`src/rtl/key_debounce.sv`:
```
// key_debounce
// ------------
// Per-key synchronizer, debouncer and event generator for the board push-buttons.
// Raw, bouncing, asynchronous key pins become a clean debounced level plus
// one-cycle press / release / long-press pulses, all in the sys_clk domain.
// Every key channel is fully independent.
//
// Parameters:
//   NUM_KEYS       number of independent key channels
//   DEBOUNCE_CNT   stable cycles needed to accept a change (>= 2)
//   LONG_CNT       cycles held in PRESSED before key_long (> DEBOUNCE_CNT)
//   KEY_ACTIVE_LOW 1: pin at 0 means pressed, 0: pin at 1 means pressed
//
// Ports:
//   sys_clk      in   system clock
//   sys_rst      in   synchronous active-high reset
//   key_in       in   raw asynchronous key pins        [NUM_KEYS]
//   key_state    out  debounced level, 1 = pressed     [NUM_KEYS]
//   key_press    out  one-cycle pulse on accepted press   [NUM_KEYS]
//   key_release  out  one-cycle pulse on accepted release [NUM_KEYS]
//   key_long     out  one-cycle pulse once per hold after LONG_CNT cycles [NUM_KEYS]
//
// All outputs come straight from flops; nothing from key_in reaches them
// combinationally.

module key_debounce #(
    parameter int NUM_KEYS       = 2,
    parameter int DEBOUNCE_CNT   = 1000000,
    parameter int LONG_CNT       = 50000000,
    parameter int KEY_ACTIVE_LOW = 1
) (
    input  logic                sys_clk,
    input  logic                sys_rst,
    input  logic [NUM_KEYS-1:0] key_in,
    output logic [NUM_KEYS-1:0] key_state,
    output logic [NUM_KEYS-1:0] key_press,
    output logic [NUM_KEYS-1:0] key_release,
    output logic [NUM_KEYS-1:0] key_long
);

    localparam int DW = (DEBOUNCE_CNT > 2) ? $clog2(DEBOUNCE_CNT) : 1;
    localparam int LW = (LONG_CNT > 2) ? $clog2(LONG_CNT) : 1;

    localparam logic [DW-1:0] D_MAX = DW'(DEBOUNCE_CNT - 1);
    localparam logic [LW-1:0] L_MAX = LW'(LONG_CNT - 1);

    // Inactive pin level: what the synchronizer holds out of reset, and also
    // the XOR mask that normalises the synchronised pin to 1 = pressed.
    localparam logic PIN_IDLE = (KEY_ACTIVE_LOW != 0) ? 1'b1 : 1'b0;

    typedef enum logic [1:0] {
        S_IDLE         = 2'd0,
        S_PRESS_WAIT   = 2'd1,
        S_PRESSED      = 2'd2,
        S_RELEASE_WAIT = 2'd3
    } state_t;

    genvar k;
    for (k = 0; k < NUM_KEYS; k++) begin : g_key
        logic          sync1_q;
        logic          sync2_q;
        logic          pressed_raw_s;
        state_t        state_q,      state_d;
        logic [DW-1:0] dcnt_q,       dcnt_d;
        logic [LW-1:0] lcnt_q,       lcnt_d;
        logic          long_fired_q, long_fired_d;
        logic          level_q,      level_d;
        logic          press_q,      press_d;
        logic          release_q,    release_d;
        logic          long_q,       long_d;

        assign pressed_raw_s = sync2_q ^ PIN_IDLE;

        // Next-state and event decode for this key's debounce FSM.
        always_comb begin
            state_d      = state_q;
            dcnt_d       = dcnt_q;
            lcnt_d       = lcnt_q;
            long_fired_d = long_fired_q;
            level_d      = level_q;
            press_d      = 1'b0;
            release_d    = 1'b0;
            long_d       = 1'b0;

            case (state_q)
                S_IDLE: begin
                    if (pressed_raw_s) begin
                        state_d = S_PRESS_WAIT;
                        dcnt_d  = '0;
                    end else begin
                        state_d = S_IDLE;
                    end
                end

                S_PRESS_WAIT: begin
                    if (!pressed_raw_s) begin
                        // Bounce: give up silently.
                        state_d = S_IDLE;
                    end else if (dcnt_q == D_MAX) begin
                        state_d      = S_PRESSED;
                        press_d      = 1'b1;
                        level_d      = 1'b1;
                        lcnt_d       = '0;
                        long_fired_d = 1'b0;
                    end else begin
                        dcnt_d = dcnt_q + DW'(1);
                    end
                end

                S_PRESSED: begin
                    // lcnt saturates, so long_fired is what limits the pulse
                    // to once per hold.
                    if ((lcnt_q == L_MAX) && !long_fired_q) begin
                        long_d       = 1'b1;
                        long_fired_d = 1'b1;
                    end else begin
                        long_fired_d = long_fired_q;
                    end

                    if (!pressed_raw_s) begin
                        state_d = S_RELEASE_WAIT;
                        dcnt_d  = '0;
                    end else if (lcnt_q != L_MAX) begin
                        lcnt_d = lcnt_q + LW'(1);
                    end else begin
                        lcnt_d = lcnt_q;
                    end
                end

                S_RELEASE_WAIT: begin
                    if (pressed_raw_s) begin
                        // Release glitch: resume the hold without a new press;
                        // lcnt and long_fired carry on from where they were.
                        state_d = S_PRESSED;
                    end else if (dcnt_q == D_MAX) begin
                        state_d   = S_IDLE;
                        release_d = 1'b1;
                        level_d   = 1'b0;
                    end else begin
                        dcnt_d = dcnt_q + DW'(1);
                    end
                end

                default: begin
                    state_d      = S_IDLE;
                    dcnt_d       = '0;
                    lcnt_d       = '0;
                    long_fired_d = 1'b0;
                    level_d      = 1'b0;
                end
            endcase
        end

        // Synchronizer, FSM state, counters and registered outputs.
        always_ff @(posedge sys_clk) begin
            if (sys_rst) begin
                sync1_q      <= PIN_IDLE;
                sync2_q      <= PIN_IDLE;
                state_q      <= S_IDLE;
                dcnt_q       <= '0;
                lcnt_q       <= '0;
                long_fired_q <= 1'b0;
                level_q      <= 1'b0;
                press_q      <= 1'b0;
                release_q    <= 1'b0;
                long_q       <= 1'b0;
            end else begin
                sync1_q      <= key_in[k];
                sync2_q      <= sync1_q;
                state_q      <= state_d;
                dcnt_q       <= dcnt_d;
                lcnt_q       <= lcnt_d;
                long_fired_q <= long_fired_d;
                level_q      <= level_d;
                press_q      <= press_d;
                release_q    <= release_d;
                long_q       <= long_d;
            end
        end

        assign key_state[k]   = level_q;
        assign key_press[k]   = press_q;
        assign key_release[k] = release_q;
        assign key_long[k]    = long_q;
    end

endmodule
```
`config.mk`:
```
export PLATFORM = ihp-sg13g2
export DESIGN_NAME = key_debounce
export DESIGN_NICKNAME = d
export VERILOG_FILES = /design/src/rtl/key_debounce.sv
export SDC_FILE = /design/constraint.sdc
export NUM_CORES = 1
export LEC_CHECK = 0
export BUFFER_PORTS_ARGS = -buffer_cell sg13g2_buf_1
export CORE_UTILIZATION = 60
export CTS_BUF_LIST = sg13g2_buf_8
export CTS_CLUSTER_SIZE = 6
export DETAILED_ROUTE_END_ITERATION = 12
export PLACE_DENSITY = 0.8
export SLEW_MARGIN = 40
export SYNTH_ARGS = -nofsm -noshare
export SYNTH_HDL_FRONTEND = slang
export SYNTH_SLANG_ARGS = --single-unit
export TNS_END_PERCENT = 10
```
`constraint.sdc`:
```
create_clock -name sys_clk -period 2.6 [get_ports sys_clk]
set_clock_uncertainty 0.2 [all_clocks]
set_input_delay 0.78 -clock sys_clk [delete_from_list [all_inputs] [get_ports sys_clk]]
set_output_delay 0.78 -clock sys_clk [all_outputs]
set_load 0.02 [all_outputs]
```
**Yosys cells after proc, flatten, opt, wreduce, memory -nomap -nowiden**

Index checks and enable logic that the tools add are counted.

- Bitwise gates (word level): 8
- Equal/unequal tests: 34
- Reductions and logical operators: 26
- Mux-type cells: 56
- $add $sub $neg: 4

Operator list:

| kind | number |
|---|---|
| two-way mux 26 bit | 8 |
| two-way mux 20 bit | 10 |
| one-hot mux 20 bit (4 select lines) | 2 |
| one-hot mux 26 bit (2 select lines) | 2 |
| adder 26 x 1 -> 26 bit (second input constant) | 2 |
| == test 26 bit (second input constant) | 2 |
| != test 26 bit (second input constant) | 2 |
| adder 20 x 1 -> 20 bit (second input constant) | 2 |
| == test 20 bit (second input constant) | 2 |
| != test 2 bit (second input constant) | 18 |
| two-way mux 2 bit | 10 |
| AND reduction 5 bit | 4 |
| two-way mux 1 bit | 18 |
| one-hot mux 2 bit (4 select lines) | 2 |
| AND reduction 4 bit | 4 |
| != test 3 bit (second input constant) | 4 |
| OR reduction 3 bit | 4 |
| == test 2 bit (second input constant) | 4 |
| NOT 1 bit | 8 |
| one-hot mux 1 bit (2 select lines) | 4 |
| nonzero test 2 bit | 4 |
| AND reduction 3 bit | 2 |
| == test 2 x 1 -> 1 bit (second input constant) | 2 |
| logical NOT 2 bit | 2 |
| other kinds (3) | 6 |

- Register bits after elaboration: 110
- Logic and storage cells: 148

**Logic depth before layout (Yosys ltp)**

Gate-level depths: netlist (run 1).

- Depth after elaboration: 4
- Depth in mapped cells: 10

**Least setup slack after synthesis (run 1)**

Ideal clock, no wire load.

- Kind: input to register
- From: input sys_rst
- To: register g_key[0].dcnt_q[0]
- Path buffers: 3
- Required time: 2.276 ns
- Library setup time: 0.124 ns
- Arrival: 1.393 ns
- Stages: 6
- Path slack: 0.883 ns
- Cells stage by stage: inv_1 o21ai_1 buf_1 buf_1 buf_1 nor2_1

RTL lines:

| element | line | source |
|---|---|---|
| start, declared | 33 | `input logic sys_rst,` |
| end signal, assigned | 171 | `dcnt_q <= dcnt_d;` |
| end, declared | 64 | `logic [DW-1:0] dcnt_q, dcnt_d;` |

**Worst setup path after layout (run 1)**

- From: register g_key[1].dcnt_q[0]
- To: register g_key[1].lcnt_q[19]

- Word-level cells in the longest chain between the ends: 3

Ends and longest elaborated chain:

| element | line | source |
|---|---|---|
| start, declared | 64 |  |
| start signal, assigned | 171 |  |
| == test 20 bit | 99 | `end else if (dcnt_q == D_MAX) begin` |
| != test 2 bit (no source line) | - |  |
| AND reduction 5 bit (no source line) | - |  |
| end signal, assigned | 172 | `lcnt_q <= lcnt_d;` |
| end, declared | 65 | `logic [LW-1:0] lcnt_q, lcnt_d;` |

Every way passes these cells.
A chain may end at the register's enable or synchronous reset.

==> run metrics, run 1 <==
CP max stage delay=290 ps; final worst-path cycle share=79.8%; DRT iter0 DRCs=236; VDD IR max=2.48 mV; area of the mapped netlist=11000 um2; Worst Hold Launch=g_key[0].long_fired_q$_SDFFE_PP0P_; Final Slew Violations=0; Layout fillers=884; clock period minus worst slack=2070 ps; Worst R2R Path Depth=8; global route overflow=0; initial antenna violation count=0; r2r endpoint=g_key[1].lcnt_q[19]$_SDFFE_PP0P_; post-CTS setup buffers=0; n_diodes=0; power per cell area=270 nW/um2; Cell Count, Final, Fillers Out=788; DRT Wirelength=15800 um; Final Hold Viols=0; post-route ant nets=0; outcome=finished with violations; Min-Delay Endpoint=g_key[0].long_q$_SDFF_PP0_; via count=4547; Global Route Usage Sum=7.81%; DR top layer=Metal4; Synth Instances=665; leak pwr=412 nW; tap cells=0; htree depth=4; Setup TNS Final=0 ps; share of cells above drive strength 1=3.68%; CP Capture Type=flip-flop; crit-path cells=nand4_1 -> nor3_1 -> and4_1 -> or2_1 -> buf_1 -> buf_1 -> nor2_1 -> mux2_1; Die X=170 um; vias per cell=5.77; # IOs=12; pin count of the biggest net entering global routing=17; vias in the first global route=4627; FF-to-FF Start=g_key[1].dcnt_q[0]$_SDFFE_PP0P_; maxcap violations=0; Data required, critical path=2510 ps; Register Area=5390 um2; CTS tree=built; Max-slew headroom=83.2%; Synth Flop Type=dfrbpq_1; synth unique cells=35; hold buffers post-CTS=0; clock root cell=buf_8; critical path's most frequent cell=buf_1; Routed Metal3 length=6390 um; CTS sink cnt=110; initial core utilization=61.4%; Clock Pin Slew Worst Setup and Hold Paths=30 ps; fmax=482 MHz; row count=35; WL Metal4=380 um; number of port buffers=11; Worst Hold Depth=1; clock latency on the worst-skew pair=230 ps; Setup Viol. Count Final=0; R2R Setup Slk=530 ps; core area=17800 um2; Mean Syn Cell Area=16.5 um2; RSZ-0062 raised after global routing=no; placed instance count=769; die area=29000 um2; Top delay family on crit path=simple AND/OR/NAND/NOR gates; Num CTS Buffers=17; sequential-to-total area share from yosys stat=49.2%; wire length on Metal2=9000 um; CTS resizes=0; final net count=792; critical path class=reg2reg; CP max stage cell=nor3_1; max-fanout violation count=1; clk buf depth=2; Slew @ Worst Pin=422 ps; failing checks=fanout limit; critical path arrival=1980 ps; Area Overhead vs Synth=8.87%; Hold Path Class=reg2reg; global-route wire length before repair=26900 um; Die Y=170 um; FF+latch count, synth=110; Critical Path Start Type=flip-flop; First-pass DRT Iterations=4; YS warnings=1; Final GP Congestion=0.460; crit-path max FO=8; crit path buf inv count=2; hpwl dp=11900 um; area of the multi-input gates=4860 um2; # DRC=0; WL per Instance=20.0 um
[synth_stat cells (all sizes together), types with 9 or more instances]
library cell / n / area share (%)
nand3: 31 / 2.6
nor2: 94 / 6.3
xor2: 15 / 2.0
or2: 12 / 0.99
a21oi: 39 / 3.4
nor3: 41 / 3.5
or4: 9 / 1.2
or3: 14 / 1.6
inv: 37 / 1.8
and2: 9 / 0.74
buf: 43 / 4.6
nand2: 42 / 2.8
and4: 17 / 2.3
xnor2: 43 / 5.7
dfrbpq: 110 / 49
nand4: 20 / 2.0
o21ai: 29 / 2.4
nand2b: 9 / 0.74
nor4: 20 / 2.5
[cell usage in the layout (no fill, tap or decap), types with 17 or more instances in the layout]
cell,instances
nor2_1,93
and4_1,17
tiehi,110
nand3_1,31
inv_1,39
nor3_1,39
dfrbpq_1,110
a21oi_1,36
nand2_1,41
o21ai_1,29
xnor2_1,43
buf_8,17
buf_1,38
nand4_1,20
[per-stage QoR]
stage          power [W]  setup slack, ps  hold WS (ps)  utilization, %  cell area [um2]
3_3_place_gp     0.00238              626          50.2            64.6            11500
5_1_grt          0.00333              287          89.8            66.9            11900
2_1_floorplan    0.00237              883          35.4               -            11800
6_report         0.00323              526          74.1            66.9            11900
4_1_cts          0.00326              527          73.3            66.9            11900
3_5_place_dp     0.00238              549          63.7            64.6            11500
[logic make-up after synthesis]
| logic type | after synthesis | share of synthesized area (%) |
|---|---|---|
| other | 1 | 0.0662 |
| flip-flops | 110 | 49.2 |
| XOR/XNOR | 58 | 7.68 |
| multiplexers | 8 | 1.32 |
| AND/OR/NAND/NOR | 333 | 28.7 |
| buffers and inverters | 80 | 6.45 |
| AO/OA/AOI/OAI | 75 | 6.57 |
[state kept, by name, summed over array words and instances (netlist names)]
name	cells
g_key.level_q	2
g_key.long_q	2
g_key.dcnt_q	40
g_key.state_q	4
g_key.sync2_q	2
g_key.sync1_q	2
g_key.release_q	2
g_key.press_q	2
g_key.long_fired_q	2
g_key.lcnt_q	52
[per-layer routing]
| metal | up-vias | track usage, % |
|---|---|---|
| Metal5 | - | 0 |
| Metal3 | 89 | 11.6 |
| Metal1 | 2482 | - |
| Metal4 | 0 | 0 |
| Metal2 | 1976 | 20.6 |
[final cells by class]
| class | instances | area share (%) |
|---|---|---|
| flip-flops and latches | 110 | 45.2 |
| multi-input cells | 474 | 40.7 |
| tie cells | 110 | 6.69 |
| clock buffers | 17 | 3.36 |
| repair buffers | 38 | 2.31 |
| inverters | 37 | 1.69 |
| clock inverters | 2 | 0.0912 |
[how the worst max path moves through the flow]
stage,start,endpoint,slack (ps),cells past startpoint
3_5_place_dp,sys_rst,g_key[1].lcnt_q[19]$_SDFFE_PP0P_,550,7
5_1_grt,g_key[1].dcnt_q[0]$_SDFFE_PP0P_,g_key[1].lcnt_q[19]$_SDFFE_PP0P_,290,8
2_1_floorplan,sys_rst,g_key[0].dcnt_q[0]$_SDFFE_PP0P_,880,6
3_3_place_gp,sys_rst,g_key[1].lcnt_q[12]$_SDFFE_PP0P_,630,7
4_1_cts,g_key[1].dcnt_q[0]$_SDFFE_PP0P_,g_key[1].lcnt_q[19]$_SDFFE_PP0P_,530,8
6_report,g_key[1].dcnt_q[0]$_SDFFE_PP0P_,g_key[1].lcnt_q[19]$_SDFFE_PP0P_,530,8
[where the power goes]
part	switching [W]	internal, W	total, W
registers	0.00000443	0.00229	0.00230
clock network	0.000390	0.000479	0.000870
logic	0.0000499	0.0000130	0.0000630
total	0.000444	0.00278	0.00323
[worst register-to-register path: cells and delay by family, from the launching register on]
family / cells / stage delay [ps]
and+or+nand+nor: 5 / 1040
buffers and inverters: 2 / 360
DFF: 1 / 230
muxes: 1 / 120
Power figures use the tool's default switching activity.
==> run 2, diff against run 1 <==
Settings changed: ABC_AREA set to 1, CORE_UTILIZATION 60 to 57.
Clock period 2.6 ns to 1.7 ns, I/O delays scaled along.
==> run metrics, run 2 <==
# IOs=12 (unchanged); via count=5253 (+16%); vias per cell=5.51 (-4.5%); CP Capture Type=flip-flop; R2R Setup Slk=-290 ps (-820 ps); total power=0.00495 W (+53%); post-route ant nets=0 (unchanged); Synth Instances=648 (-2.6%); clk buf depth=2 (unchanged); CTS sink cnt=110 (unchanged); final worst-path cycle share=117% (+37 points); WHS=69.1 ps (-5.01 ps); r2r endpoint=g_key[0].dcnt_q[19]$_SDFFE_PP0P_; clock power share=26.9% (about the same); pin count of the biggest net entering global routing=17 (unchanged); htree depth=4 (unchanged); number of port buffers=11 (unchanged); core area=16800 um2 (-5.6%); Setup Viol. Count Final=55 (+55); Critical Path Start Type=flip-flop; failing checks=fanout limit, setup timing; Min-Delay Endpoint=g_key[1].long_q$_SDFF_PP0_; vias in the first global route=5062 (+9.4%); outcome=finished with violations; initial antenna violation count=0 (unchanged); # DRC=0 (unchanged); setup ws final=-290 ps (-816 ps); Worst R2R Path Depth=13 (+5); most common cell after layout, fill and taps aside=buf_1; DRT Wirelength=19000 um (+21%); FF+latch count, synth=110 (unchanged); hold buffers post-CTS=0 (unchanged); Area Overhead vs Synth=30.6%; critical path arrival=1900 ps (-80 ps); die area=27800 um2 (-4.0%); Max-slew headroom=90.6% (+7.5 points); tap cells=0 (unchanged); Cell Count, Final, Fillers Out=953 (+21%); DRT iter0 DRCs=414 (+75%); sequential-to-total area share from yosys stat=54.5% (+5.3 points); top cells by area, synth=dfrbpq_1 (54%), nor2_1 (7.4%), nor3_1 (6.2%); Num CTS Buffers=17 (unchanged); First-pass DRT Iterations=5 (+1); synth cell count leaders=dfrbpq_1 (110), nor2_1 (101), inv_1 (87); Internal=0.00426 W (+53%); CTS tree=built; Worst Hold Depth=1 (unchanged); initial core utilization=58.7% (-2.7 points); critical path class=reg2reg; register with the most flip-flops=g_key.lcnt_q; area of the mapped netlist=9890 um2 (-9.7%); placed instance count=886 (+15%); maxcap violations=0 (unchanged); Final GP Congestion=0.458 (-0.39%); Clock Pin Slew Worst Setup and Hold Paths=30 ps (about the same); Final Hold Viols=0 (unchanged); Sw Pwr=0.000684 W (+54%); utilization of the core after routing=76.7% (+9.8 points); max-fanout violation count=1 (unchanged); Net Sw Frac=13.8% (+0.059 points); fmax=502 MHz (+4.2%); n_diodes=0 (unchanged); Setup TNS Final=-4400 ps (-4400 ps); hpwl dp=12800 um (+7.4%); Final Slew Violations=0 (unchanged); Synth Flop Type=dfrbpq_1; power per cell area=383 nW/um2 (+42%); share of cells above drive strength 1=19.2% (+16 points); Worst Hold Launch=g_key[1].long_fired_q$_SDFFE_PP0P_; clock root cell=buf_8; Die Y=167 um (-2.0%); synth unique cells=34 (-2.9%); Mean Syn Cell Area=15.3 um2 (-7.4%); Seq pwr share=70.8% (-0.3 points); VDD IR max=6.58 mV (+170%); YS warnings=1 (unchanged); most common cell in the netlist=dfrbpq_1; global route overflow=0 (unchanged); leak pwr=317 nW (-23%); Hold Path Class=reg2reg; largest area contributor in the netlist=dfrbpq_1; FF-to-FF Start=g_key[0].dcnt_q[0]$_SDFFE_PP0P_; Slew @ Worst Pin=235 ps (-187 ps); max reg flops=52 (unchanged); largest registers=g_key.lcnt_q: 52 flops, g_key.dcnt_q: 40 flops, g_key.state_q: 4 flops; Die X=167 um (-2.0%); clock latency on the worst-skew pair=230 ps (about the same); crit-path max FO=2 (-6); commonest non-fill, non-tap cells in the layout=buf_1 (166), tiehi (110), dfrbpq_1 (101), inv_1 (79), nor2_1 (72); WL per Instance=20.0 um (-0.17%); final net count=957 (+21%); clock period minus worst slack=1990 ps (-84.1 ps); Yosys top cell area share=54.5% (+5.3 points); RSZ-0062 raised after global routing=yes; global-route wire length before repair=29800 um (+11%); row count=34 (-2.9%); Global Route Usage Sum=9.01% (+1.2 points); Data required, critical path=1610 ps (-900 ps); Combinational Power Share=2.4% (+0.4 points)
[run 2: final cells by class]
class	instances	area (um2)
Fill cell	692	3920
Timing Repair Buffer	199	1620
Clock inverter	2	10.9
Sequential cell	110	5410
Clock buffer	17	401
Multi-Input combinational cell	420	4130
Inverter	95	557
Tie cell	110	798
[run 2: metal layers]
layer | vias up | global-route usage (%) | wire [um]
Metal4 | 0 | 0.620 | 1520
Metal3 | 267 | 12.0 | 6890
Metal1 | 2719 | - | -
Metal5 | - | 0 | 0
Metal2 | 2267 | 25.1 | 10600
[run 2: worst max path at each step]
stage / startpoint / end / slack (ps)
after floorplan: g_key[0].dcnt_q[2]$_SDFFE_PP0P_ / g_key[0].dcnt_q[18]$_SDFFE_PP0P_ / -30
after global placement: g_key[0].dcnt_q[2]$_SDFFE_PP0P_ / g_key[0].lcnt_q[25]$_SDFFE_PP0P_ / -50
after detailed placement: g_key[0].dcnt_q[2]$_SDFFE_PP0P_ / g_key[0].dcnt_q[19]$_SDFFE_PP0P_ / -130
after CTS: g_key[0].dcnt_q[1]$_SDFFE_PP0P_ / g_key[0].lcnt_q[22]$_SDFFE_PP0P_ / -120
after global routing: g_key[0].dcnt_q[0]$_SDFFE_PP0P_ / g_key[0].dcnt_q[19]$_SDFFE_PP0P_ / -450
final: g_key[0].dcnt_q[0]$_SDFFE_PP0P_ / g_key[0].dcnt_q[19]$_SDFFE_PP0P_ / -290
[run 2: cells by family (layout without fill, tap and decap cells)]
family / after synthesis / in the layout / synth area share, %
AND/OR/NAND/NOR: 342 / 342 / 30.4
XOR/XNOR: 3 / 3 / 0.440
other: 1 / 110 / 0.0734
AO/OA/AOI/OAI: 75 / 75 / 7.33
flip-flops: 110 / 110 / 54.5
buffers and inverters: 117 / 313 / 7.28
[run 2: timing repair]
item                                    in CTS  in global routing
endpoints found under the setup margin      48                 80
setup buffers                               38                 15
pin swaps                                   16                 28
gates resized for setup                     30                 94
[run 2: power by group through the flow]
| stage | Clock (W) | Sequential [W] | Combinational (W) |
|---|---|---|---|
| detailed placement | 0 | 0.00354 | 0.0000938 |
| finish | 0.00133 | 0.00350 | 0.000117 |
| floorplan | 0 | 0.00354 | 0.0000647 |
| global route | 0.00144 | 0.00350 | 0.000131 |
| global placement | 0 | 0.00354 | 0.0000908 |
| CTS | 0.00135 | 0.00350 | 0.0000947 |
[run 2: critical path, stage by stage, from the launching register on]
cell      delay [ps]
dfrbpq_1         190
nand2_2           70
nor3_2           140
inv_2             60
nor2_2            60
nand4_1          200
buf_2            150
nor3_2           110
nand4_1          220
nor3_2           140
nand4_1          150
nand2_1           80
nand2_2           60
nor2b_1           50
[run 2: through the flow]
step                      worst slack, ps  instance area [um2]
after detailed placement             -126                11600
after floorplan                     -29.6                10700
after CTS                            -122                12400
final                                -290                12900
after global placement              -47.6                11600
after global routing                 -453                12900
